This run uses the IHP SG13G2 PDK with a modified .lib file. The gates' delay, capacitance and power values were changed, so the results differ from those of the original IHP SG13G2. The other PDK files (.lef, .gds, wire RC) are unchanged.

===== config.mk =====
export PLATFORM = ihp-sg13g2
export DESIGN_NAME = bitmask_set_bit_sequencer_flat
export DESIGN_NICKNAME = d
export VERILOG_FILES = /design/src/rtl/bitmask_set_bit_sequencer_if.sv /design/src/rtl/bitmask_set_bit_sequencer.sv /design/src/flat_wrapper.sv
export SDC_FILE = /design/constraint.sdc
export NUM_CORES = 1
export LEC_CHECK = 0
export ABC_AREA = 1
export BUFFER_PORTS_ARGS = -buffer_cell sg13g2_buf_2
export CORE_AREA = 20 20 83 86
export DETAILED_ROUTE_END_ITERATION = 7
export DIE_AREA = 0 0 103 106
export LIB_FILES = /design/modified/sg13g2_stdcell_typ_1p20V_25C.lib
export PLACE_DENSITY = 0.74
export SLEW_MARGIN = 40
export SYNTH_ARGS = -nofsm -noshare
export SYNTH_HDL_FRONTEND = slang
export SYNTH_SLANG_ARGS = --single-unit

===== constraint.sdc =====
create_clock -name clock -period 1.6 [get_ports clock]
set_clock_uncertainty 0.15 [all_clocks]
set_input_delay 0.24 -clock clock [delete_from_list [all_inputs] [get_ports clock]]
set_output_delay 0.24 -clock clock [all_outputs]
set_load 0.01 [all_outputs]

===== src/rtl/bitmask_set_bit_sequencer_if.sv =====
// Handshake bundle for bitmask_set_bit_sequencer.
//
// Carries the request-word side (word_in / word_in_valid / word_in_ready),
// the grant side (grant_onehot / grant_index / grant_last / grant_valid /
// grant_ready) and the side-band abort / zero_word / grant_count signals.
//   master : the producer/consumer environment (drives word_in, grant_ready, abort)
//   slave  : the sequencer itself
interface bitmask_set_bit_sequencer_if #(
  parameter int unsigned WORD_WIDTH  = 8,
  parameter int unsigned INDEX_WIDTH = 3
);
  logic [WORD_WIDTH-1:0]  word_in;
  logic                   word_in_valid;
  logic                   word_in_ready;
  logic [WORD_WIDTH-1:0]  grant_onehot;
  logic [INDEX_WIDTH-1:0] grant_index;
  logic                   grant_last;
  logic                   grant_valid;
  logic                   grant_ready;
  logic                   abort;
  logic                   zero_word;
  logic [INDEX_WIDTH:0]   grant_count;

  modport master (
    output word_in, word_in_valid, grant_ready, abort,
    input  word_in_ready, grant_onehot, grant_index, grant_last,
           grant_valid, zero_word, grant_count
  );

  modport slave (
    input  word_in, word_in_valid, grant_ready, abort,
    output word_in_ready, grant_onehot, grant_index, grant_last,
           grant_valid, zero_word, grant_count
  );
endinterface


===== src/rtl/bitmask_set_bit_sequencer.sv =====
// bitmask_set_bit_sequencer
//
// Accepts a request bitmask and issues one grant per set bit, lowest bit
// first. Each grant presents the isolated rightmost 1-bit of the pending
// word (one-hot and binary index) plus a flag marking the final bit.
// An all-zero word is consumed immediately and reported with a one-cycle
// zero_word pulse. abort drops whatever is still pending.
//
// Ports:
//   clock    : rising-edge clock
//   reset_n  : asynchronous active-low reset
//   bus      : slave modport of bitmask_set_bit_sequencer_if
//     word_in/word_in_valid/word_in_ready : request word handshake
//     grant_onehot/grant_index/grant_last/grant_valid/grant_ready : grant handshake
//     abort       : discard remaining pending bits (only acts while issuing)
//     zero_word   : pulse the cycle after an all-zero word is accepted
//     grant_count : grants completed for the current word
//
// INDEX_WIDTH must equal clog2(WORD_WIDTH); WORD_WIDTH must be 2 or more.
module bitmask_set_bit_sequencer #(
  parameter int unsigned WORD_WIDTH  = 8,
  parameter int unsigned INDEX_WIDTH = 3
) (
  input  logic                       clock,
  input  logic                       reset_n,
  bitmask_set_bit_sequencer_if.slave bus
);

  typedef enum logic {
    IDLE  = 1'b0,
    ISSUE = 1'b1
  } state_t;

  state_t                 state_q, state_d;
  logic [WORD_WIDTH-1:0]  pending_q, pending_d;
  logic [INDEX_WIDTH:0]   count_q, count_d;
  logic                   zero_q, zero_d;
  // Low while in reset, high from the first clock edge afterwards; keeps
  // word_in_ready deasserted until the block has actually been clocked.
  logic                   live_q;

  logic [WORD_WIDTH-1:0]  pending_minus_one;
  logic [WORD_WIDTH-1:0]  pending_rest;
  logic [WORD_WIDTH-1:0]  onehot;
  logic [INDEX_WIDTH-1:0] index;
  logic                   last;
  logic                   in_ready;
  logic                   in_fire;
  logic                   grant_fire;

  // Rightmost-set-bit arithmetic: p & (p-1) clears the lowest 1-bit,
  // p & ~(p-1) isolates it. Both wrap modulo 2^WORD_WIDTH.
  assign pending_minus_one = pending_q - WORD_WIDTH'(1);
  assign pending_rest      = pending_q & pending_minus_one;
  assign onehot            = pending_q & ~pending_minus_one;
  assign last              = (pending_rest == '0);

  // onehot has at most one bit set, so OR-ing the positions of set bits
  // yields its binary index directly without a priority chain.
  always_comb begin
    index = '0;
    for (int unsigned i = 0; i < WORD_WIDTH; i++) begin
      if (onehot[i]) begin
        index = index | INDEX_WIDTH'(i);
      end
    end
  end

  assign in_ready   = live_q && (state_q == IDLE);
  assign in_fire    = in_ready && bus.word_in_valid;
  assign grant_fire = (state_q == ISSUE) && bus.grant_ready;

  always_comb begin
    state_d   = state_q;
    pending_d = pending_q;
    count_d   = count_q;
    zero_d    = 1'b0;

    unique case (state_q)
      IDLE: begin
        if (in_fire) begin
          if (bus.word_in != '0) begin
            pending_d = bus.word_in;
            count_d   = '0;
            state_d   = ISSUE;
          end else begin
            zero_d = 1'b1;
          end
        end
      end

      ISSUE: begin
        if (grant_fire) begin
          pending_d = pending_rest;
          count_d   = count_q + {{INDEX_WIDTH{1'b0}}, 1'b1};
          if (last) begin
            state_d = IDLE;
          end
        end
        // Abort overrides the pending update but a coinciding grant
        // still counts as completed.
        if (bus.abort) begin
          pending_d = '0;
          state_d   = IDLE;
        end
      end

      default: begin
        state_d   = IDLE;
        pending_d = '0;
      end
    endcase
  end

  always_ff @(posedge clock or negedge reset_n) begin
    if (!reset_n) begin
      state_q   <= IDLE;
      pending_q <= '0;
      count_q   <= '0;
      zero_q    <= 1'b0;
      live_q    <= 1'b0;
    end else begin
      state_q   <= state_d;
      pending_q <= pending_d;
      count_q   <= count_d;
      zero_q    <= zero_d;
      live_q    <= 1'b1;
    end
  end

  assign bus.word_in_ready = in_ready;
  assign bus.grant_valid   = (state_q == ISSUE);
  assign bus.grant_onehot  = onehot;
  assign bus.grant_index   = index;
  assign bus.grant_last    = last;
  assign bus.zero_word     = zero_q;
  assign bus.grant_count   = count_q;

endmodule


===== src/flat_wrapper.sv =====
// flat-port wrapper written by rule: the top's interface ports become plain ports
module bitmask_set_bit_sequencer_flat 
#(
  parameter int unsigned WORD_WIDTH  = 8,
  parameter int unsigned INDEX_WIDTH = 3
)
  (clock, reset_n, bus_word_in, bus_word_in_valid, bus_grant_ready, bus_abort, bus_word_in_ready, bus_grant_onehot, bus_grant_index, bus_grant_last, bus_grant_valid, bus_zero_word, bus_grant_count);
  bitmask_set_bit_sequencer_if #(.WORD_WIDTH(WORD_WIDTH), .INDEX_WIDTH(INDEX_WIDTH)) bus_i ();
  input  logic clock;
  input  logic reset_n;
  input wire logic [$bits(bus_i.word_in)-1:0] bus_word_in;
  input wire logic [$bits(bus_i.word_in_valid)-1:0] bus_word_in_valid;
  input wire logic [$bits(bus_i.grant_ready)-1:0] bus_grant_ready;
  input wire logic [$bits(bus_i.abort)-1:0] bus_abort;
  output wire logic [$bits(bus_i.word_in_ready)-1:0] bus_word_in_ready;
  output wire logic [$bits(bus_i.grant_onehot)-1:0] bus_grant_onehot;
  output wire logic [$bits(bus_i.grant_index)-1:0] bus_grant_index;
  output wire logic [$bits(bus_i.grant_last)-1:0] bus_grant_last;
  output wire logic [$bits(bus_i.grant_valid)-1:0] bus_grant_valid;
  output wire logic [$bits(bus_i.zero_word)-1:0] bus_zero_word;
  output wire logic [$bits(bus_i.grant_count)-1:0] bus_grant_count;
  assign bus_i.word_in = bus_word_in;
  assign bus_i.word_in_valid = bus_word_in_valid;
  assign bus_i.grant_ready = bus_grant_ready;
  assign bus_i.abort = bus_abort;
  assign bus_word_in_ready = bus_i.word_in_ready;
  assign bus_grant_onehot = bus_i.grant_onehot;
  assign bus_grant_index = bus_i.grant_index;
  assign bus_grant_last = bus_i.grant_last;
  assign bus_grant_valid = bus_i.grant_valid;
  assign bus_zero_word = bus_i.zero_word;
  assign bus_grant_count = bus_i.grant_count;
  bitmask_set_bit_sequencer #(.WORD_WIDTH(WORD_WIDTH), .INDEX_WIDTH(INDEX_WIDTH)) u_core (.clock(clock), .reset_n(reset_n), .bus(bus_i));
endmodule

===== ihp-sg13g2_excerpts/config.mk =====
# Some lines of ihp-sg13g2/config.mk
# A value set with ?= is a default, which the design's own settings replace.
export DONT_USE_CELLS += \
sg13g2_lgcp_1 \
sg13g2_sighold \
sg13g2_slgcp_1 \
sg13g2_dfrbp_2
export IO_PLACER_V ?= Metal2
export IO_PLACER_H ?= Metal3
export MIN_ROUTING_LAYER    ?= Metal2
export MAX_ROUTING_LAYER    ?= Metal5

===== ihp-sg13g2_excerpts/tech.lef =====
# Some lines of ihp-sg13g2/lef/sg13g2_tech.lef
LAYER Metal2
  TYPE ROUTING ;
  DIRECTION VERTICAL ;
  PITCH 0.48 ;
  WIDTH 0.20 ;
END Metal2
LAYER Metal3
  TYPE ROUTING ;
  DIRECTION HORIZONTAL ;
  PITCH 0.42 ;
  WIDTH 0.20 ;
END Metal3
LAYER Metal4
  TYPE ROUTING ;
  DIRECTION VERTICAL ;
  PITCH 0.48 ;
  WIDTH 0.20 ;
END Metal4
LAYER Metal5
  TYPE ROUTING ;
  DIRECTION HORIZONTAL ;
  PITCH 0.42 ;
  WIDTH 0.20 ;
END Metal5
# Some lines of ihp-sg13g2/lef/sg13g2_stdcell.lef
SITE CoreSite
  CLASS CORE ;
  SIZE 0.48 BY 3.78 ;
END CoreSite

===== ihp-sg13g2_excerpts/setRC.tcl =====
# Some lines of ihp-sg13g2/setRC.tcl
# Resistance in kohm and capacitance in pF, per um of wire. Final timing uses extracted values instead.
set_layer_rc -layer Metal2 -resistance 2.53519E-03 -capacitance 1.69121E-04
set_layer_rc -layer Metal3 -resistance 1.54329E-03 -capacitance 1.82832E-04
set_layer_rc -layer Metal4 -resistance 6.31424E-04 -capacitance 1.66454E-04
set_layer_rc -layer Metal5 -resistance 6.84051E-04 -capacitance 8.57431E-05
set_wire_rc -signal -resistance 2.07259E-03 -capacitance 1.73072E-04
set_wire_rc -clock -resistance 2.48603E-03 -capacitance 1.44812E-04

===== ihp-sg13g2_excerpts/modified/cells.lib =====
/* modified .lib: these are not the original PDK's values */
/* An excerpt, not the whole library; the values are the modified ones that the flow read. Cells:
   for some kinds of gate, the type with the most instances after synthesis of run 1. Some cells of
   the worst setup path after layout of run 1 are included. Some of that path's arcs have their
   delay table, with only the index points near the path's slews and loads. The other tables are
   samples, cut to their first index points. Other cells, attributes and tables are omitted. */
/* /design/modified/sg13g2_stdcell_typ_1p20V_25C.lib (modified) */
library (sg13g2_stdcell_typ_1p20V_25C) {
  delay_model : table_lookup;
  capacitive_load_unit (1,pf);
  leakage_power_unit : "1pW";
  time_unit : "1ns";
  voltage_unit : "1V";
  nom_voltage : 1.2;
  power_lut_template (POWER_7x7ds1) {
    variable_1 : input_transition_time;
    variable_2 : total_output_net_capacitance;
  }
  lu_table_template (TIMING_DELAY_7x7ds1) {
    variable_1 : input_net_transition;
    variable_2 : total_output_net_capacitance;
  }
  power_lut_template (passive_POWER_7x1ds1) {
    variable_1 : input_transition_time;
  }
  cell (sg13g2_a21oi_1) {
    area : 9.072;
    cell_leakage_power : 203.769;
    pin (Y) {
      direction : "output";
      function : "!((A1*A2)+B1)";
      max_capacitance : 0.3;
      timing () {
        related_pin : "A1";
        timing_sense : negative_unate;
        timing_type : combinational;
        cell_rise (TIMING_DELAY_7x7ds1) {
          index_1 ("0.0186, 0.0966");
          index_2 ("0.001, 0.0234");
          values ( \
            "0.0675507, 0.257332", \
            "0.104613, 0.304073" \
          );
        }
      }
    }
    pin (A1) {
      direction : "input";
      capacitance : 0.00313448;
    }
    pin (A2) {
      direction : "input";
      capacitance : 0.00317147;
    }
    pin (B1) {
      direction : "input";
      capacitance : 0.00299342;
    }
  }
  cell (sg13g2_buf_2) {
    area : 9.072;
    pin (X) {
      direction : "output";
      function : "A";
      max_capacitance : 0.6;
      timing () {
        related_pin : "A";
        timing_sense : positive_unate;
        timing_type : combinational;
        cell_rise (TIMING_DELAY_7x7ds1) {
          index_1 ("0.0186, 0.0966");
          index_2 ("0.001, 0.0468, 0.078");
          values ( \
            "0.0768136, 0.172897, 0.232855", \
            "0.128107, 0.225671, 0.285563" \
          );
        }
      }
    }
    pin (A) {
      direction : "input";
      capacitance : 0.0028288;
    }
  }
  cell (sg13g2_buf_8) {
    area : 23.5872;
    cell_leakage_power : 1530.84;
    pin (X) {
      direction : "output";
      function : "A";
      max_capacitance : 2.4;
    }
    pin (A) {
      direction : "input";
      capacitance : 0.00925104;
    }
  }
  cell (sg13g2_dfrbpq_1) {
    area : 48.9888;
    cell_leakage_power : 857.667;
    pin (Q) {
      direction : "output";
      function : "IQ";
      max_capacitance : 0.3;
    }
    pin (CLK) {
      direction : "input";
      capacitance : 0.00335131;
      internal_power () {
        rise_power (passive_POWER_7x1ds1) {
          index_1 ("0.0186, 0.0966");
          values ( \
            "0.0113782, 0.0109803" \
          );
        }
      }
    }
    pin (D) {
      direction : "input";
      capacitance : 0.00171774;
    }
    pin (RESET_B) {
      direction : "input";
      capacitance : 0.00615486;
    }
    ff (IQ,IQN) {
      clear : "RESET_B'";
      clocked_on : "CLK";
      next_state : "D";
    }
  }
  cell (sg13g2_dfrbpq_2) {
    area : 50.8032;
    pin (Q) {
      direction : "output";
      function : "IQ";
      max_capacitance : 0.6;
      timing () {
        related_pin : "CLK";
        timing_sense : non_unate;
        timing_type : rising_edge;
        cell_fall (TIMING_DELAY_7x7ds1) {
          index_1 ("0.0186, 0.0966, 0.174");
          index_2 ("0.001, 0.0468, 0.078");
          values ( \
            "0.176804, 0.242919, 0.280082", \
            "0.216635, 0.282674, 0.319877", \
            "0.243469, 0.309503, 0.34671" \
          );
        }
      }
    }
    pin (CLK) {
      direction : "input";
      capacitance : 0.00336266;
    }
    pin (D) {
      direction : "input";
      capacitance : 0.00172217;
    }
    pin (RESET_B) {
      direction : "input";
      capacitance : 0.00620817;
    }
    ff (IQ,IQN) {
      clear : "RESET_B'";
      clocked_on : "CLK";
      next_state : "D";
    }
  }
  cell (sg13g2_inv_1) {
    area : 5.4432;
    cell_leakage_power : 144.277;
    pin (Y) {
      direction : "output";
      function : "!(A)";
      max_capacitance : 0.3;
      internal_power () {
        related_pin : "A";
        rise_power (POWER_7x7ds1) {
          index_1 ("0.0186, 0.0966");
          index_2 ("0.001, 0.0234");
          values ( \
            "0.00136653, 0.00175728", \
            "0.00136613, 0.00153977" \
          );
        }
      }
    }
    pin (A) {
      direction : "input";
      capacitance : 0.0026954;
    }
  }
  cell (sg13g2_inv_2) {
    area : 7.2576;
    pin (Y) {
      direction : "output";
      function : "!(A)";
      max_capacitance : 0.6;
      timing () {
        related_pin : "A";
        timing_sense : negative_unate;
        timing_type : combinational;
        cell_rise (TIMING_DELAY_7x7ds1) {
          index_1 ("0.0186, 0.0966, 0.174");
          index_2 ("0.001, 0.0468");
          values ( \
            "0.0296838, 0.139941", \
            "0.0558814, 0.210349", \
            "0.068602, 0.265774" \
          );
        }
      }
    }
    pin (A) {
      direction : "input";
      capacitance : 0.00533439;
    }
  }
  cell (sg13g2_nand2_1) {
    area : 7.2576;
    cell_leakage_power : 223.425;
    pin (Y) {
      direction : "output";
      function : "!(A*B)";
      max_capacitance : 0.3;
      internal_power () {
        related_pin : "B";
        rise_power (POWER_7x7ds1) {
          index_1 ("0.0186, 0.0966");
          index_2 ("0.001, 0.0234");
          values ( \
            "0.00151534, 0.00162995", \
            "0.00139683, 0.0015242" \
          );
        }
      }
    }
    pin (A) {
      direction : "input";
      capacitance : 0.00277049;
    }
    pin (B) {
      direction : "input";
      capacitance : 0.002859;
    }
  }
  cell (sg13g2_nand4_1) {
    area : 10.8864;
    pin (Y) {
      direction : "output";
      function : "!(A*B*C*D)";
      max_capacitance : 0.3;
      timing () {
        related_pin : "B";
        timing_sense : negative_unate;
        timing_type : combinational;
        cell_fall (TIMING_DELAY_7x7ds1) {
          index_1 ("0.0966, 0.174, 0.3294");
          index_2 ("0.001, 0.0234");
          values ( \
            "0.0941914, 0.272788", \
            "0.11207, 0.302247", \
            "0.137903, 0.355823" \
          );
        }
      }
    }
    pin (A) {
      direction : "input";
      capacitance : 0.00275619;
    }
    pin (B) {
      direction : "input";
      capacitance : 0.00288993;
    }
    pin (C) {
      direction : "input";
      capacitance : 0.00290791;
    }
    pin (D) {
      direction : "input";
      capacitance : 0.00287937;
    }
  }
  cell (sg13g2_nor2_2) {
    area : 10.8864;
    pin (Y) {
      direction : "output";
      function : "!(A+B)";
      max_capacitance : 0.3;
      timing () {
        related_pin : "A";
        timing_sense : negative_unate;
        timing_type : combinational;
        cell_rise (TIMING_DELAY_7x7ds1) {
          index_1 ("0.0186, 0.0966");
          index_2 ("0.001, 0.0234");
          values ( \
            "0.0638193, 0.172049", \
            "0.10162, 0.221775" \
          );
        }
      }
    }
    pin (A) {
      direction : "input";
      capacitance : 0.00690595;
    }
    pin (B) {
      direction : "input";
      capacitance : 0.00666914;
    }
  }
  cell (sg13g2_nor4_2) {
    area : 21.7728;
    cell_leakage_power : 440.972;
    pin (Y) {
      direction : "output";
      function : "!(A+B+C+D)";
      max_capacitance : 0.6;
    }
    pin (A) {
      direction : "input";
      capacitance : 0.00685307;
    }
    pin (B) {
      direction : "input";
      capacitance : 0.00680342;
    }
    pin (C) {
      direction : "input";
      capacitance : 0.00674975;
    }
    pin (D) {
      direction : "input";
      capacitance : 0.00658542;
    }
  }
  cell (sg13g2_o21ai_1) {
    area : 9.072;
    cell_leakage_power : 355.858;
    pin (Y) {
      direction : "output";
      function : "!((A1+A2)*B1)";
      max_capacitance : 0.3;
      timing () {
        related_pin : "A1";
        timing_sense : negative_unate;
        timing_type : combinational;
        cell_rise (TIMING_DELAY_7x7ds1) {
          index_1 ("0.0186, 0.0966, 0.174");
          index_2 ("0.001, 0.0234");
          values ( \
            "0.0875624, 0.292951", \
            "0.124906, 0.335402", \
            "0.149188, 0.371732" \
          );
        }
      }
    }
    pin (A1) {
      direction : "input";
      capacitance : 0.00330412;
    }
    pin (A2) {
      direction : "input";
      capacitance : 0.00327379;
    }
    pin (B1) {
      direction : "input";
      capacitance : 0.00314544;
    }
  }
  cell (sg13g2_tiehi) {
    area : 7.2576;
    cell_leakage_power : 109.164;
    pin (L_HI) {
      direction : "output";
      function : "1";
    }
  }
  cell (sg13g2_xnor2_1) {
    area : 14.5152;
    cell_leakage_power : 278.517;
    pin (Y) {
      direction : "output";
      function : "!(A^B)";
      max_capacitance : 0.3;
      timing () {
        related_pin : "A";
        timing_sense : non_unate;
        timing_type : combinational;
        cell_rise (TIMING_DELAY_7x7ds1) {
          index_1 ("0.0186, 0.0966");
          index_2 ("0.001, 0.0234");
          values ( \
            "0.0685391, 0.234883", \
            "0.103242, 0.275415" \
          );
        }
      }
    }
    pin (A) {
      direction : "input";
      capacitance : 0.00635262;
    }
    pin (B) {
      direction : "input";
      capacitance : 0.00574979;
    }
  }
}

The following results are with the modified .lib, not the original.
# Yosys cells after proc, flatten, opt, wreduce, memory -nomap -nowiden
# Cells that the tools add are included.
[word_totals]
in_bits = 13
word_cells = 47
ff_bits = 15
[classes]
add_sub_neg = 2
bitwise_logic = 4
muxes = 25
n_reduce_logical = 7
eq_ne = 4
[op_table]
columns = ["op", "n"]
rows = [
  ["8-bit two-way mux", 4],
  ["8-bit bitwise AND", 2],
  ["8-bit case mux with 2 select lines", 1],
  ["3-bit two-way mux", 4],
  ["4-bit two-way mux", 3],
  ["1-bit two-way mux", 9],
  ["8-bit logical NOT", 1],
  ["8-bit NOT", 1],
  ["4-bit case mux with 2 select lines", 1],
  ["8-bit nonzero test", 1],
  ["8-bit by 1-bit subtractor with 8-bit output (second input constant)", 1],
  ["3-bit AND reduction", 2],
  ["4-bit by 1-bit adder with 4-bit output (second input constant)", 1],
  ["2-bit two-way mux", 2],
  ["2-bit != test (second input constant)", 2],
  ["1-bit logical AND", 3],
  ["3-bit != test (second input constant)", 1],
  ["2-bit by 1-bit != test with 1-bit output (second input constant)", 1],
  ["1-bit case mux with 2 select lines", 1],
  ["1-bit NOT", 1],
]

# Depth between registers and ports, before layout
# Gate-level depths: netlist of run 1.
[logic_depth]
ltp_word = 10
ltp_mapped = 12
ltp_nobuf = 11

# Least setup slack after synthesis of run 1
# No wires, ideal clock.
[synth_timing]
kind = "register to output"
start = "register u_core.pending_q[2]"
end = "output port bus_grant_onehot[7]"
stages_incl_launch_ff = 8
required_ps = 1210
slack_ps = 262
arrival_ps = 948
path_cell_list = "dfrbpq_1 -> inv_1 -> nand4_1 -> inv_1 -> nand3_1 -> inv_1 -> nand3_1 -> inv_1"
[synth_via]
elab_chain_len = 3
[synth_rtl]
columns = ["item", "line", "text"]
rows = [
  ["start: declaration", "bitmask_set_bit_sequencer.sv:35", "logic [WORD_WIDTH-1:0] pending_q, pending_d;"],
  ["start signal: assignment", "bitmask_set_bit_sequencer.sv:124", "pending_q <= pending_d;"],
  ["8-bit by 1-bit subtractor with 8-bit output", "bitmask_set_bit_sequencer.sv:53", "assign pending_minus_one = pending_q - WORD_WIDTH'(1);"],
  ["8-bit NOT", "bitmask_set_bit_sequencer.sv:55", "assign onehot = pending_q & ~pending_minus_one;"],
  ["8-bit bitwise AND", "bitmask_set_bit_sequencer.sv:55", ""],
  ["end: declaration", "flat_wrapper.sv:16", "output wire logic [$bits(bus_i.grant_onehot)-1:0] bus_grant_onehot;"],
]
# Every way passes these cells.

# Final worst setup path of run 1
[layout_timing]
start = "register u_core.pending_q[1]"
end = "output port bus_grant_last"
[layout_via]
elab_chain_len = 3
[layout_rtl]
columns = ["item", "line", "text"]
rows = [
  ["8-bit by 1-bit subtractor with 8-bit output", "bitmask_set_bit_sequencer.sv:53", ""],
  ["8-bit bitwise AND *", "bitmask_set_bit_sequencer.sv:54", "assign pending_rest = pending_q & pending_minus_one;"],
  ["8-bit logical NOT *", "bitmask_set_bit_sequencer.sv:56", "assign last = (pending_rest == '0);"],
  ["end: declaration", "flat_wrapper.sv:18", "output wire logic [$bits(bus_i.grant_last)-1:0] bus_grant_last;"],
]
# Mark *: on every way between the ends. The rest lies on a longest branch, timed or not.

# Cells and area after synthesis of run 1, for the excerpt's cell types
[synth_cells_by_type]
columns = ["cell_type", "n", "total_area_um2"]
rows = [
  ["nand2_1", 50, 362.9],
  ["inv_1", 26, 141.5],
  ["dfrbpq_1", 15, 734.8],
  ["nand4_1", 15, 163.3],
  ["o21ai_1", 9, 81.6],
  ["buf_8", 2, 47.2],
  ["nor4_2", 2, 43.5],
  ["xnor2_1", 1, 14.5],
  ["a21oi_1", 1, 9.1],
  ["buf_2", 1, 9.1],
  ["tiehi", 1, 7.3],
  ["other types (9)", 24, 248.6],
  ["total", 147, 1863.4],
]

# Slew, load and delay along the final worst setup path of run 1
# Extracted parasitics: loads include the wires, and delays are computed at the effective capacitance, not at the whole load.
[layout_launch]
kind = "register to output"
launch_clk_at_ns = 0.2749
[layout_arcs]
columns = ["cell_type", "arc", "edge_in_out", "input_wire_delay_ns", "input_slew_ns", "load_pF", "arc_delay_ns", "t_out_ns"]
rows = [
  ["dfrbpq_2", "CLK to Q", "rise to fall", 0.0000, 0.0762, 0.0234, 0.2382, 0.5132],
  ["nor2_2", "A to Y", "fall to rise", 0.0004, 0.0514, 0.0110, 0.1300, 0.6436],
  ["nand4_1", "B to Y", "rise to fall", 0.0001, 0.1069, 0.0130, 0.1930, 0.8367],
  ["nand2_1", "A to Y", "fall to rise", 0.0001, 0.1706, 0.0099, 0.0939, 0.9308],
  ["nand3b_1", "B to Y", "rise to fall", 0.0001, 0.0735, 0.0068, 0.1073, 1.0382],
  ["inv_2", "A to Y", "fall to rise", 0.0001, 0.0819, 0.0082, 0.0739, 1.1121],
  ["nand3_1", "B to Y", "rise to fall", 0.0000, 0.0574, 0.0090, 0.1124, 1.2246],
  ["inv_2", "A to Y", "fall to rise", 0.0001, 0.0972, 0.0037, 0.0650, 1.2896],
  ["buf_2", "A to X", "rise to rise", 0.0000, 0.0497, 0.0144, 0.1253, 1.4150],
]
[layout_path_end]
arrival_ns = 1.4153
required_ns = 1.2100
slack_ns = -0.2053

The following results are with the modified .lib, not the original.
==> metrics.txt, run 1 <==
# TYPE chip_impl_metric gauge
chip_impl_metric{name="floorplan.io_pins",unit=""} 32
chip_impl_metric{name="row_count",unit=""} 16
chip_impl_metric{name="timing_worst_slew_pin_value",unit="ns"} 0.284
chip_impl_metric{name="final_hold_viol_count",unit=""} 0
chip_impl_metric{name="grt_pass1_wl",unit="um"} 6790
chip_impl_metric{name="number_of_antenna_violations_at_the_first_check_in_global_routing",unit=""} 0
chip_impl_metric{name="tritoncts_sink_count",unit=""} 15
chip_impl_metric{name="vias",unit=""} 1138
chip_impl_metric{name="dp_hpwl",unit="um"} 3270
chip_impl_metric{name="num_antenna_cells",unit=""} 0
chip_impl_metric{name="crit_path_max_fanout",unit=""} 4
chip_impl_metric{name="fmax",unit="MHz"} 554
chip_impl_metric{name="floorplan.die.width",unit="um"} 103
chip_impl_metric{name="worst_hold_path.num_cells",unit=""} 3
chip_impl_metric{name="power.switching",unit="mW"} 0.497
chip_impl_metric{name="metal2_wl",unit="um"} 2150
chip_impl_metric{name="ctsHoldBuffers",unit=""} 0
chip_impl_metric{name="fin_setup_tns",unit="ns"} -0.969
chip_impl_metric{name="route.detailed.drc",unit=""} 0
chip_impl_metric{name="worst_slack",unit="ns"} -0.205
chip_impl_metric{name="floorplan.die.height",unit="um"} 106
chip_impl_metric{name="grt_pass1_vias",unit=""} 1130
chip_impl_metric{name="yosysSeqAreaShare",unit=""} 0.394
chip_impl_metric{name="power_density",unit="nW/um2"} 630
chip_impl_metric{name="layout_cell_share_with_drive_strength_beyond_1",unit=""} 0.357
chip_impl_info{name="clock_tree_from_tritoncts",value="built"} 1
chip_impl_metric{name="cap_viol_max_count",unit=""} 0
chip_impl_metric{name="synthesis.yosys.warnings",unit=""} 1
chip_impl_metric{name="initial_core_util",unit=""} 0.494
chip_impl_metric{name="placeableCoreArea",unit="um2"} 3770
chip_impl_metric{name="switching_share",unit=""} 0.341
chip_impl_info{name="timing.setup.critical_path_class",value="flop to output pin"} 1
chip_impl_metric{name="dieArea",unit="um2"} 10900
chip_impl_metric{name="worst_slew_margin_rel",unit=""} 0.887
chip_impl_metric{name="slew_violations",unit=""} 0
chip_impl_metric{name="ctsLongestPathBuffers",unit=""} 2
chip_impl_metric{name="wl",unit="um"} 4250
chip_impl_metric{name="period_needed",unit="ns"} 1.81
chip_impl_metric{name="layout.nets",unit=""} 210
chip_impl_metric{name="synthesis.nets",unit=""} 160
chip_impl_metric{name="total_global_routing_track_utilization",unit=""} 0.0588
chip_impl_info{name="most_common_cell_after_layout_fill_and_taps_aside",value="sg13g2_nand2_1"} 1
chip_impl_info{name="setup.worst_path.start_class",value="flop"} 1
chip_impl_info{name="run_status",value="complete, but fails checks"} 1
chip_impl_metric{name="vias_per_cell",unit=""} 5.81
chip_impl_metric{name="internal_power",unit="mW"} 0.959
chip_impl_metric{name="taps",unit=""} 0
chip_impl_metric{name="power_frac_comb",unit=""} 0.376
chip_impl_metric{name="cp.arrival",unit="ns"} 1.42
chip_impl_metric{name="synth.avg_cell_area",unit="um2"} 12.7
chip_impl_metric{name="synthToLayoutAreaGrowth",unit="%"} 24.1
chip_impl_metric{name="required",unit="ns"} 1.21
chip_impl_metric{name="grt_max_degree",unit=""} 9
chip_impl_metric{name="worst_skew_pair.late_latency",unit="ns"} 0.27
chip_impl_info{name="worstHoldPathType",value="input port to flop"} 1
chip_impl_info{name="failed_checks",value="negative setup slack"} 1
chip_impl_metric{name="post_drt_wl_per_cell",unit="um"} 21.7
chip_impl_metric{name="leakage",unit="nW"} 194
chip_impl_metric{name="share_clk_of_total_power",unit=""} 0.120
chip_impl_metric{name="remaining_global_route_overflow",unit=""} 0
chip_impl_metric{name="syn-instance-count",unit=""} 147
chip_impl_metric{name="dr.first_iter.drc_count",unit=""} 108
chip_impl_metric{name="dr.pass1.iters",unit=""} 4
chip_impl_metric{name="synth.cell_area",unit="um2"} 1860
chip_impl_info{name="synth_area_leaders",value="sg13g2_dfrbpq_1 39%, sg13g2_nand2_1 19%, sg13g2_nand4_1 8.8%, sg13g2_inv_1 7.6%, sg13g2_o21ai_1 4.4%"} 1
chip_impl_metric{name="drv_fanout",unit=""} 0
chip_impl_metric{name="final-setup-viol-count",unit=""} 7
chip_impl_info{name="crit_path_end_kind",value="output pin"} 1
chip_impl_metric{name="synth_cell_types",unit=""} 20
chip_impl_info{name="clk_root_buffer_cell",value="sg13g2_buf_2"} 1
chip_impl_metric{name="p_seq_frac",unit=""} 0.504
chip_impl_metric{name="metal4_wirelength",unit="um"} 278
chip_impl_info{name="netlist.top_cell.by_area",value="sg13g2_dfrbpq_1"} 1
chip_impl_metric{name="reg2regPathDepth",unit=""} 10
chip_impl_metric{name="detailedPlace.worstSlack",unit="ns"} 0.0174
chip_impl_metric{name="synth_seq_cells",unit=""} 15
chip_impl_metric{name="post-route-period-util",unit=""} 1.13
chip_impl_info{name="grt_setup_unrepaired",value="yes"} 1
chip_impl_info{name="layout_common_cells",value="46 x sg13g2_nand2_1, 38 x sg13g2_buf_2, 15 x sg13g2_nand4_1, 15 x sg13g2_buf_1, 14 x sg13g2_inv_1"} 1
chip_impl_metric{name="worst_ir_drop_vdd",unit="V"} 0.00550
chip_impl_metric{name="io_buffer_count",unit=""} 31
chip_impl_metric{name="ctsHtreeMaxLevel",unit=""} 2
chip_impl_metric{name="wl_metal3",unit="um"} 1810
chip_impl_metric{name="clk_transition_reported_paths",unit="ns"} 0.08
chip_impl_metric{name="cts_buf_count",unit=""} 5
chip_impl_metric{name="gpl.final_weighted_congestion",unit=""} 0.506
chip_impl_metric{name="yosys.area.top_type_share",unit=""} 0.394
chip_impl_metric{name="route.antenna.remaining_nets",unit=""} 0
-- worst max-delay path, cell delays in order, from the launching register on --
cell             delay (ns)
sg13g2_dfrbpq_2        0.24
sg13g2_nor2_2          0.13
sg13g2_nand4_1         0.19
sg13g2_nand2_1         0.09
sg13g2_nand3b_1        0.11
sg13g2_inv_2           0.07
sg13g2_nand3_1         0.11
sg13g2_inv_2           0.06
sg13g2_buf_2           0.13
-- cells in the mapped netlist --
cell type        instances
sg13g2_nand2_1          50
sg13g2_inv_1            26
sg13g2_dfrbpq_1         15
sg13g2_nand4_1          15
sg13g2_o21ai_1           9
sg13g2_nand3_1           8
sg13g2_nand2_2           4
sg13g2_nand3b_1          3
sg13g2_buf_8             2
sg13g2_inv_4             2
sg13g2_nand2b_1          2
sg13g2_nor2_1            2
sg13g2_nor4_2            2
sg13g2_a21oi_1           1
sg13g2_buf_1             1
sg13g2_buf_2             1
sg13g2_buf_4             1
sg13g2_inv_8             1
sg13g2_tiehi             1
sg13g2_xnor2_1           1
-- per-stage QoR --
stage	total power [mW]	util	instances	cell area (um2)	hold slack, ns
6_report	1.46	0.613	196	2310	0.0235
3_3_place_gp	1.18	0.558	178	2100	0.169
4_1_cts	1.45	0.607	196	2290	0.0161
5_1_grt	1.56	0.613	196	2310	0.00539
2_1_floorplan	1.01	-	147	1860	0.148
3_5_place_dp	1.19	0.558	178	2100	0.177
-- flip-flops by register name, indices dropped and copies added (netlist names) --
register                cells
u_core.bus.grant_count      4
u_core.bus.grant_valid      1
u_core.bus.zero_word        1
u_core.live_q               1
u_core.pending_q            8
-- cells by family after synthesis --
family,share of synthesized area
flops,0.394
xor+xnor,0.00779
compound gates,0.0487
buf+inv,0.139
simple gates,0.406
other cells,0.00389
-- power groups by stage --
stage                     logic, mW  clock network (mW)  registers [mW]
after floorplan               0.292                   0           0.714
after global placement        0.449                   0           0.727
after detailed placement      0.461                   0           0.732
after CTS                     0.539               0.178           0.730
after global routing          0.625               0.194           0.742
final                         0.548               0.175           0.733
-- worst paths after layout --
path	start	endpoint	slack, ns
hold reg to reg	u_core.pending_q[5]$_DFFE_PN0P_	u_core.pending_q[5]$_DFFE_PN0P_	0.20
max in group asynchronous	reset_n	u_core.bus.grant_count[1]$_DFFE_PN0P_	0.82
min in group asynchronous	reset_n	u_core.bus.grant_valid$_DFF_PN0_	0.14
setup / recovery	u_core.pending_q[1]$_DFFE_PN0P_	bus_grant_last	-0.21
hold / removal	bus_word_in[0]	u_core.pending_q[0]$_DFFE_PN0P_	0.02
setup reg to reg	u_core.pending_q[1]$_DFFE_PN0P_	u_core.bus.grant_valid$_DFF_PN0_	0.09
-- final cells by class --
type | count | area, um2
Clock buffer | 6 | 59.9
Fill cell | 244 | 1460
Inverter | 29 | 210
Multi-Input combinational cell | 97 | 884
Sequential cell | 15 | 742
Tie cell | 1 | 7.26
Timing Repair Buffer | 48 | 408
-- routing by layer --
layer,up-vias,part of all wire,track usage
Metal4,2,0.065,0.0101
Metal5,-,0.0021,0
Metal3,44,0.43,0.0823
Metal1,580,-,-
Metal2,512,0.51,0.155
-- repair_timing --
item,in CTS,in global routing
resized for setup,17,8
pin swaps,3,6
setup buffers,12,4
setup endpoints to repair,7,9
Note: power is estimated with default switching activity, not from simulation.
==> run 2: changes to the inputs <==
==> constraint.sdc (replaced) <==
create_clock -name clock -period 1.6 [get_ports clock]
set_clock_uncertainty 0.15 [all_clocks]
set_input_delay 0 -clock clock [delete_from_list [all_inputs] [get_ports clock]]
set_output_delay 0 -clock clock [all_outputs]
set_load 0.01 [all_outputs]
The following results are with the modified .lib, not the original.
==> metrics.txt, run 2 (synthesized netlist as in run 1, its figures left out) <==
# TYPE chip_impl_metric gauge
chip_impl_info{name="crit_family",value="simple AND/OR/NAND/NOR gates"} 1
chip_impl_metric{name="grt_pass1_wl",unit="um"} 6940
chip_impl_metric{name="final_hold_viol_count",unit=""} 1
chip_impl_metric{name="placedInstanceArea",unit="um2"} 2100
chip_impl_info{name="grt_setup_unrepaired",value="yes"} 1
chip_impl_metric{name="required",unit="ns"} 1.45
chip_impl_metric{name="filler_instances",unit=""} 201
chip_impl_metric{name="floorplan.io_pins",unit=""} 32
chip_impl_metric{name="grt_pass1_vias",unit=""} 1100
chip_impl_metric{name="dr.pass1.iters",unit=""} 4
chip_impl_metric{name="row_count",unit=""} 16
chip_impl_info{name="rr_endpoint",value="u_core.pending_q[2]$_DFFE_PN0P_"} 1
chip_impl_info{name="crit_path_end_kind",value="output pin"} 1
chip_impl_metric{name="worst_skew_pair.late_latency",unit="ns"} 0.27
chip_impl_info{name="setup.worst_path.start_class",value="flop"} 1
chip_impl_info{name="critical_path.reg2reg.startpoint",value="u_core.bus.grant_valid$_DFF_PN0_"} 1
chip_impl_metric{name="total_global_routing_track_utilization",unit=""} 0.0588
chip_impl_metric{name="r2r_setup_slack",unit="ns"} 0.22
chip_impl_metric{name="initial_core_util",unit=""} 0.494
chip_impl_metric{name="vias_per_cell",unit=""} 5.57
chip_impl_metric{name="dp_hpwl",unit="um"} 3280
chip_impl_metric{name="clk_transition_reported_paths",unit="ns"} 0.08
chip_impl_metric{name="fmax",unit="MHz"} 634
chip_impl_metric{name="worst_ir_drop_vdd",unit="V"} 0.00792
chip_impl_metric{name="io_buffer_count",unit=""} 31
chip_impl_metric{name="dr.first_iter.drc_count",unit=""} 60
chip_impl_info{name="run_status",value="complete, but fails checks"} 1
chip_impl_metric{name="fin_total_pwr",unit="mW"} 1.42
chip_impl_metric{name="num_antenna_cells",unit=""} 0
chip_impl_metric{name="worst_slew_margin_rel",unit=""} 0.910
chip_impl_metric{name="slew_violations",unit=""} 0
chip_impl_info{name="failed_checks",value="negative hold slack"} 1
chip_impl_metric{name="seq_area",unit="um2"} 742
chip_impl_metric{name="dieArea",unit="um2"} 10900
chip_impl_metric{name="power_density",unit="nW/um2"} 575
chip_impl_metric{name="fin_hold_ws",unit="ns"} -0.0229
chip_impl_metric{name="synthToLayoutAreaGrowth",unit="%"} 32.4
chip_impl_metric{name="floorplan.die.height",unit="um"} 106
chip_impl_metric{name="wl",unit="um"} 4370
chip_impl_metric{name="post_drt_wl_per_cell",unit="um"} 21.4
chip_impl_info{name="largest-register",value="u_core.pending_q"} 1
chip_impl_metric{name="ctsHtreeMaxLevel",unit=""} 2
chip_impl_metric{name="route.detailed.drc",unit=""} 0
chip_impl_metric{name="slowest_delay",unit="ns"} 0.25
chip_impl_info{name="most_common_cell_after_layout_fill_and_taps_aside",value="sg13g2_nand2_1"} 1
chip_impl_metric{name="design_area",unit="um2"} 2470
chip_impl_metric{name="number_of_antenna_violations_at_the_first_check_in_global_routing",unit=""} 0
chip_impl_metric{name="post-route-period-util",unit=""} 0.985
chip_impl_metric{name="drv_fanout",unit=""} 0
chip_impl_metric{name="reg2regPathDepth",unit=""} 6
chip_impl_metric{name="remaining_global_route_overflow",unit=""} 0
chip_impl_metric{name="placeableCoreArea",unit="um2"} 3770
chip_impl_info{name="timing.setup.critical_path_class",value="flop to output pin"} 1
chip_impl_metric{name="crit_path_max_fanout",unit=""} 4
chip_impl_metric{name="route.antenna.remaining_nets",unit=""} 0
chip_impl_metric{name="grt_max_degree",unit=""} 9
chip_impl_metric{name="floorplan.die.width",unit="um"} 103
chip_impl_metric{name="tritoncts_sink_count",unit=""} 15
chip_impl_info{name="crit_path_end",value="bus_grant_index[0]"} 1
chip_impl_info{name="timing.critical_path.cells",value="inv_4, nand4_1, inv_2, nand3_1, inv_2, nand3_1, nand4_1, buf_2"} 1
chip_impl_info{name="layout_common_cells",value="50 x sg13g2_nand2_1, 36 x sg13g2_buf_2, 18 x sg13g2_inv_1"} 1
chip_impl_metric{name="cp.depth",unit=""} 8
chip_impl_info{name="clk_root_buffer_cell",value="sg13g2_buf_2"} 1
chip_impl_metric{name="timing.critical_path.buf_inv",unit=""} 4
chip_impl_metric{name="multi_input_area",unit="um2"} 865
chip_impl_metric{name="period_needed",unit="ns"} 1.58
chip_impl_metric{name="leakage",unit="nW"} 197
chip_impl_metric{name="layout.nets",unit=""} 218
chip_impl_info{name="critPathLaunch",value="u_core.pending_q[0]$_DFFE_PN0P_"} 1
chip_impl_metric{name="gpl.final_weighted_congestion",unit=""} 0.521
chip_impl_metric{name="cp.arrival",unit="ns"} 1.43
chip_impl_metric{name="cts_buf_count",unit=""} 5
chip_impl_metric{name="final-setup-viol-count",unit=""} 0
chip_impl_metric{name="ctsLongestPathBuffers",unit=""} 2
chip_impl_info{name="slowest_cell_on_the_critical_path",value="sg13g2_dfrbpq_2"} 1
chip_impl_metric{name="max_ffs_per_register",unit=""} 8
chip_impl_metric{name="timing_worst_slew_pin_value",unit="ns"} 0.226
chip_impl_metric{name="layout_cell_share_with_drive_strength_beyond_1",unit=""} 0.294
chip_impl_metric{name="taps",unit=""} 0
chip_impl_metric{name="fin_setup_tns",unit="ns"} 0
chip_impl_metric{name="vias",unit=""} 1136
chip_impl_info{name="worstHoldPathType",value="input port to flop"} 1
chip_impl_metric{name="cap_viol_max_count",unit=""} 0
chip_impl_info{name="clock_tree_from_tritoncts",value="built"} 1
run 2: worst reg2reg max path, delay by kind of cell (launching register included):
| family | cells | stage delay (ns) |
|---|---|---|
| buf+inv | 2 | 0.62 |
| flops | 1 | 0.29 |
| simple gates | 3 | 0.16 |
| compound gates | 1 | 0.06 |
run 2: where the power goes:
group | switching, mW | internal, mW | total, mW
clock | 0.0944 | 0.0796 | 0.174
combinational | 0.307 | 0.211 | 0.518
sequential | 0.0684 | 0.659 | 0.727
total | 0.470 | 0.950 | 1.42
run 2: area by class of cell:
type | count | share of cell area
repair buffers | 56 | 0.240
clock buffers | 6 | 0.0243
tie cells | 1 | 0.00294
flip-flops and latches | 15 | 0.301
inverters | 29 | 0.0809
multi-input cells | 97 | 0.351
run 2: how the worst min path moves through the flow:
stage                              start                                    end  slack, ns  depth (start not counted)
after CTS                 bus_word_in[6]        u_core.pending_q[2]$_DFFE_PN0P_       0.02                          6
final                     bus_word_in[5]        u_core.pending_q[0]$_DFFE_PN0P_      -0.02                          5
after global placement    bus_word_in[0]        u_core.pending_q[0]$_DFFE_PN0P_       0.08                          3
after detailed placement  bus_word_in[0]        u_core.pending_q[0]$_DFFE_PN0P_       0.08                          3
after floorplan                  reset_n  u_core.bus.grant_count[0]$_DFFE_PN0P_      -0.05                          0
after global routing      bus_word_in[5]        u_core.pending_q[0]$_DFFE_PN0P_       0.02                          5
run 2: what timing repair did:
action,in CTS,in global routing
setup buffers,4,3
pin swaps,1,3
resized for setup,8,8
hold buffers,15,0
hold endpoints to repair,17,0
setup endpoints to repair,6,18
run 2: per-layer routing:
metal	GRT usage	up-vias	wire length, um
Metal4	0	0	271
Metal3	0.0876	46	1840
Metal5	0	-	0
Metal2	0.158	498	2260
Metal1	-	592	-
run 2: metrics by stage:
| step | cells | utilization | worst slack, ns |
|---|---|---|---|
| after floorplan | 147 | - | 0.273 |
| after global placement | 178 | 0.558 | 0.275 |
| after detailed placement | 178 | 0.558 | 0.200 |
| after CTS | 203 | 0.650 | 0.00277 |
| after global routing | 204 | 0.654 | -0.120 |
| final | 204 | 0.654 | 0.0235 |
==> run 3: changes to the inputs <==
Settings changed: CTS_BUF_LIST set to sg13g2_buf_16, MAX_ROUTING_LAYER set to Metal4.
The following results are with the modified .lib, not the original.
==> metrics.txt, run 3 (synthesized netlist as in run 1, its figures left out) <==
# TYPE chip_impl_metric gauge
chip_impl_info{name="clk_root_buffer_cell",value="sg13g2_buf_16"} 1
chip_impl_metric{name="metal2_wl",unit="um"} 2330
chip_impl_metric{name="share_clk_of_total_power",unit=""} 0.317
chip_impl_metric{name="fin_total_pwr",unit="mW"} 1.83
chip_impl_info{name="clock_tree_from_tritoncts",value="built"} 1
chip_impl_info{name="timing.setup.critical_path_class",value="input port to flop"} 1
chip_impl_metric{name="final-setup-viol-count",unit=""} 0
chip_impl_metric{name="period_needed",unit="ns"} 1.52
chip_impl_info{name="worstHoldStart",value="u_core.bus.grant_count[1]$_DFFE_PN0P_"} 1
chip_impl_metric{name="power.switching",unit="mW"} 0.526
chip_impl_info{name="layout_common_cells",value="48 x sg13g2_nand2_1, 25 x sg13g2_buf_2, 19 x sg13g2_inv_1"} 1
chip_impl_metric{name="ctsLongestPathBuffers",unit=""} 2
chip_impl_metric{name="max_ffs_per_register",unit=""} 8
chip_impl_metric{name="cap_viol_max_count",unit=""} 0
chip_impl_metric{name="dieArea",unit="um2"} 10900
chip_impl_metric{name="taps",unit=""} 0
chip_impl_info{name="run_status",value="completed"} 1
chip_impl_metric{name="row_count",unit=""} 16
chip_impl_metric{name="leakage",unit="nW"} 192
chip_impl_metric{name="r2r_setup_slack",unit="ns"} 0.25
chip_impl_info{name="largest-register",value="u_core.pending_q"} 1
chip_impl_metric{name="post_drt_wl_per_cell",unit="um"} 22.6
chip_impl_metric{name="grt_pass1_vias",unit=""} 1119
chip_impl_info{name="worstHoldPathType",value="flop to flop"} 1
chip_impl_metric{name="layout.nets",unit=""} 215
chip_impl_metric{name="cts_buf_count",unit=""} 5
chip_impl_info{name="crit_path_end_kind",value="flop"} 1
chip_impl_metric{name="worst_skew_pair.late_latency",unit="ns"} 0.19
chip_impl_metric{name="clk_transition_reported_paths",unit="ns"} 0.03
chip_impl_info{name="worstHoldEndpoint",value="u_core.bus.grant_count[1]$_DFFE_PN0P_"} 1
chip_impl_metric{name="filler_instances",unit=""} 192
chip_impl_info{name="rr_endpoint",value="u_core.pending_q[7]$_DFFE_PN0P_"} 1
chip_impl_metric{name="worst_ir_drop_vdd",unit="V"} 0.0120
chip_impl_metric{name="grt_max_degree",unit=""} 9
chip_impl_metric{name="dp_hpwl",unit="um"} 3280
chip_impl_metric{name="crit_path_max_fanout",unit=""} 6
chip_impl_info{name="setup.worst_path.start_class",value="input port"} 1
chip_impl_metric{name="fmax",unit="MHz"} 657
chip_impl_metric{name="worst_hold_path.num_cells",unit=""} 2
chip_impl_metric{name="vias_per_cell",unit=""} 5.73
chip_impl_metric{name="p_seq_frac",unit=""} 0.405
chip_impl_metric{name="dr.pass1.iters",unit=""} 4
chip_impl_metric{name="placedInstanceArea",unit="um2"} 2100
chip_impl_metric{name="metal4_wirelength",unit="um"} 265
chip_impl_metric{name="internal_power",unit="mW"} 1.30
chip_impl_metric{name="num_antenna_cells",unit=""} 0
chip_impl_metric{name="number_of_antenna_violations_at_the_first_check_in_global_routing",unit=""} 0
chip_impl_metric{name="route.detailed.drc",unit=""} 0
chip_impl_metric{name="design_area",unit="um2"} 2590
chip_impl_metric{name="tritoncts_sink_count",unit=""} 15
chip_impl_metric{name="floorplan.die.height",unit="um"} 106
chip_impl_metric{name="floorplan.io_pins",unit=""} 32
chip_impl_metric{name="switching_share",unit=""} 0.288
chip_impl_metric{name="layout_cell_share_with_drive_strength_beyond_1",unit=""} 0.269
chip_impl_metric{name="required",unit="ns"} 1.51
chip_impl_metric{name="wl",unit="um"} 4550
chip_impl_metric{name="power_frac_comb",unit=""} 0.278
chip_impl_metric{name="route.antenna.remaining_nets",unit=""} 0
chip_impl_metric{name="cp.arrival",unit="ns"} 1.44
chip_impl_metric{name="grt_pass1_wl",unit="um"} 6850
chip_impl_metric{name="power_density",unit="nW/um2"} 704
chip_impl_metric{name="worst_slew_margin_rel",unit=""} 0.907
chip_impl_metric{name="synthToLayoutAreaGrowth",unit="%"} 39.2
chip_impl_metric{name="drv_fanout",unit=""} 0
chip_impl_metric{name="dr.first_iter.drc_count",unit=""} 119
chip_impl_metric{name="io_buffer_count",unit=""} 31
chip_impl_info{name="most_common_cell_after_layout_fill_and_taps_aside",value="sg13g2_nand2_1"} 1
chip_impl_metric{name="reg2regPathDepth",unit=""} 10
chip_impl_metric{name="total_global_routing_track_utilization",unit=""} 0.0807
chip_impl_metric{name="remaining_global_route_overflow",unit=""} 0
chip_impl_metric{name="gpl.final_weighted_congestion",unit=""} 0.645
chip_impl_metric{name="vias",unit=""} 1151
chip_impl_metric{name="post-route-period-util",unit=""} 0.952
chip_impl_metric{name="placeableCoreArea",unit="um2"} 3770
chip_impl_metric{name="initial_core_util",unit=""} 0.494
chip_impl_metric{name="final_hold_viol_count",unit=""} 0
chip_impl_info{name="critical_path.reg2reg.startpoint",value="u_core.bus.grant_valid$_DFF_PN0_"} 1
chip_impl_metric{name="fin_setup_tns",unit="ns"} 0
chip_impl_metric{name="finish.utilization",unit=""} 0.688
chip_impl_metric{name="slew_violations",unit=""} 0
chip_impl_metric{name="floorplan.die.width",unit="um"} 103
chip_impl_metric{name="timing_worst_slew_pin_value",unit="ns"} 0.232
chip_impl_metric{name="wl_metal3",unit="um"} 1950
chip_impl_metric{name="ctsHtreeMaxLevel",unit=""} 2
==> run 3: changes by cell type in the layout (fill, tap and decap cells not counted), sizes merged <==
cell and delta:
inv +1, dlygate4sd3 -4, dlygate4sd2 +2, buf -2
==> run 3: repair_timing <==
item / 4_1_cts / 5_1_grt
setup endpoints to repair: 1 / 16
endpoints found under the hold margin: 14 / 0
hold buffers: 12 / 0
pin swaps: 0 / 5
setup buffers: 0 / 13
resized for setup: 1 / 19
==> run 3: worst max path at each step <==
stage	start	end	slack [ns]	depth (start not counted)
floorplan	u_core.bus.grant_valid$_DFF_PN0_	u_core.pending_q[7]$_DFFE_PN0P_	0.27	12
global placement	u_core.pending_q[2]$_DFFE_PN0P_	bus_grant_onehot[7]	0.28	8
detailed placement	u_core.pending_q[0]$_DFFE_PN0P_	bus_grant_onehot[7]	0.20	8
CTS	u_core.pending_q[0]$_DFFE_PN0P_	bus_grant_onehot[7]	0.01	8
global route	u_core.pending_q[0]$_DFFE_PN0P_	bus_grant_index[0]	-0.01	8
finish	bus_word_in[1]	u_core.pending_q[7]$_DFFE_PN0P_	0.08	8
==> run 3: layer usage <==
metal / up-vias / global-route usage / share of wire
Metal1: 587 / - / -
Metal2: 518 / 0.149 / 0.51
Metal3: 46 / 0.0892 / 0.43
Metal4: 0 / 0 / 0.058
Metal5: - / - / 0
==> run 3: final cells by class <==
class | instances | area (um2) | area share
timing repair buffer | 53 | 548 | 0.211
clock inverter | 1 | 5.44 | 0.00210
multi-input combinational | 97 | 869 | 0.335
tie | 1 | 7.26 | 0.00280
clock buffer | 5 | 227 | 0.0874
sequential | 15 | 742 | 0.286
inverter | 29 | 196 | 0.0755
==> run 3: critical path, cell delays in order <==
cell,delay [ns]
sg13g2_dlygate4sd3_1,0.54
sg13g2_nor4_2,0.27
sg13g2_nand2_1,0.13
sg13g2_nand2_2,0.09
sg13g2_nand3_1,0.14
sg13g2_buf_8,0.17
sg13g2_nand2_1,0.05
sg13g2_nand2_1,0.05
==> run 3: power groups by stage <==
stage	clock (mW)	combinational [mW]	sequential [mW]
6_report	0.579	0.508	0.739
5_1_grt	0.602	0.571	0.750
4_1_cts	0.584	0.482	0.729
3_5_place_dp	0	0.457	0.733
3_3_place_gp	0	0.443	0.733
2_1_floorplan	0	0.292	0.714
==> run 3: through the flow <==
stage | hold slack (ns) | cells | setup slack, ns
finish | 0.181 | 201 | 0.0773
global route | 0.204 | 201 | -0.0139
CTS | 0.184 | 196 | 0.0141
detailed placement | 0.0787 | 178 | 0.200
global placement | 0.0798 | 178 | 0.275
floorplan | -0.0472 | 147 | 0.273
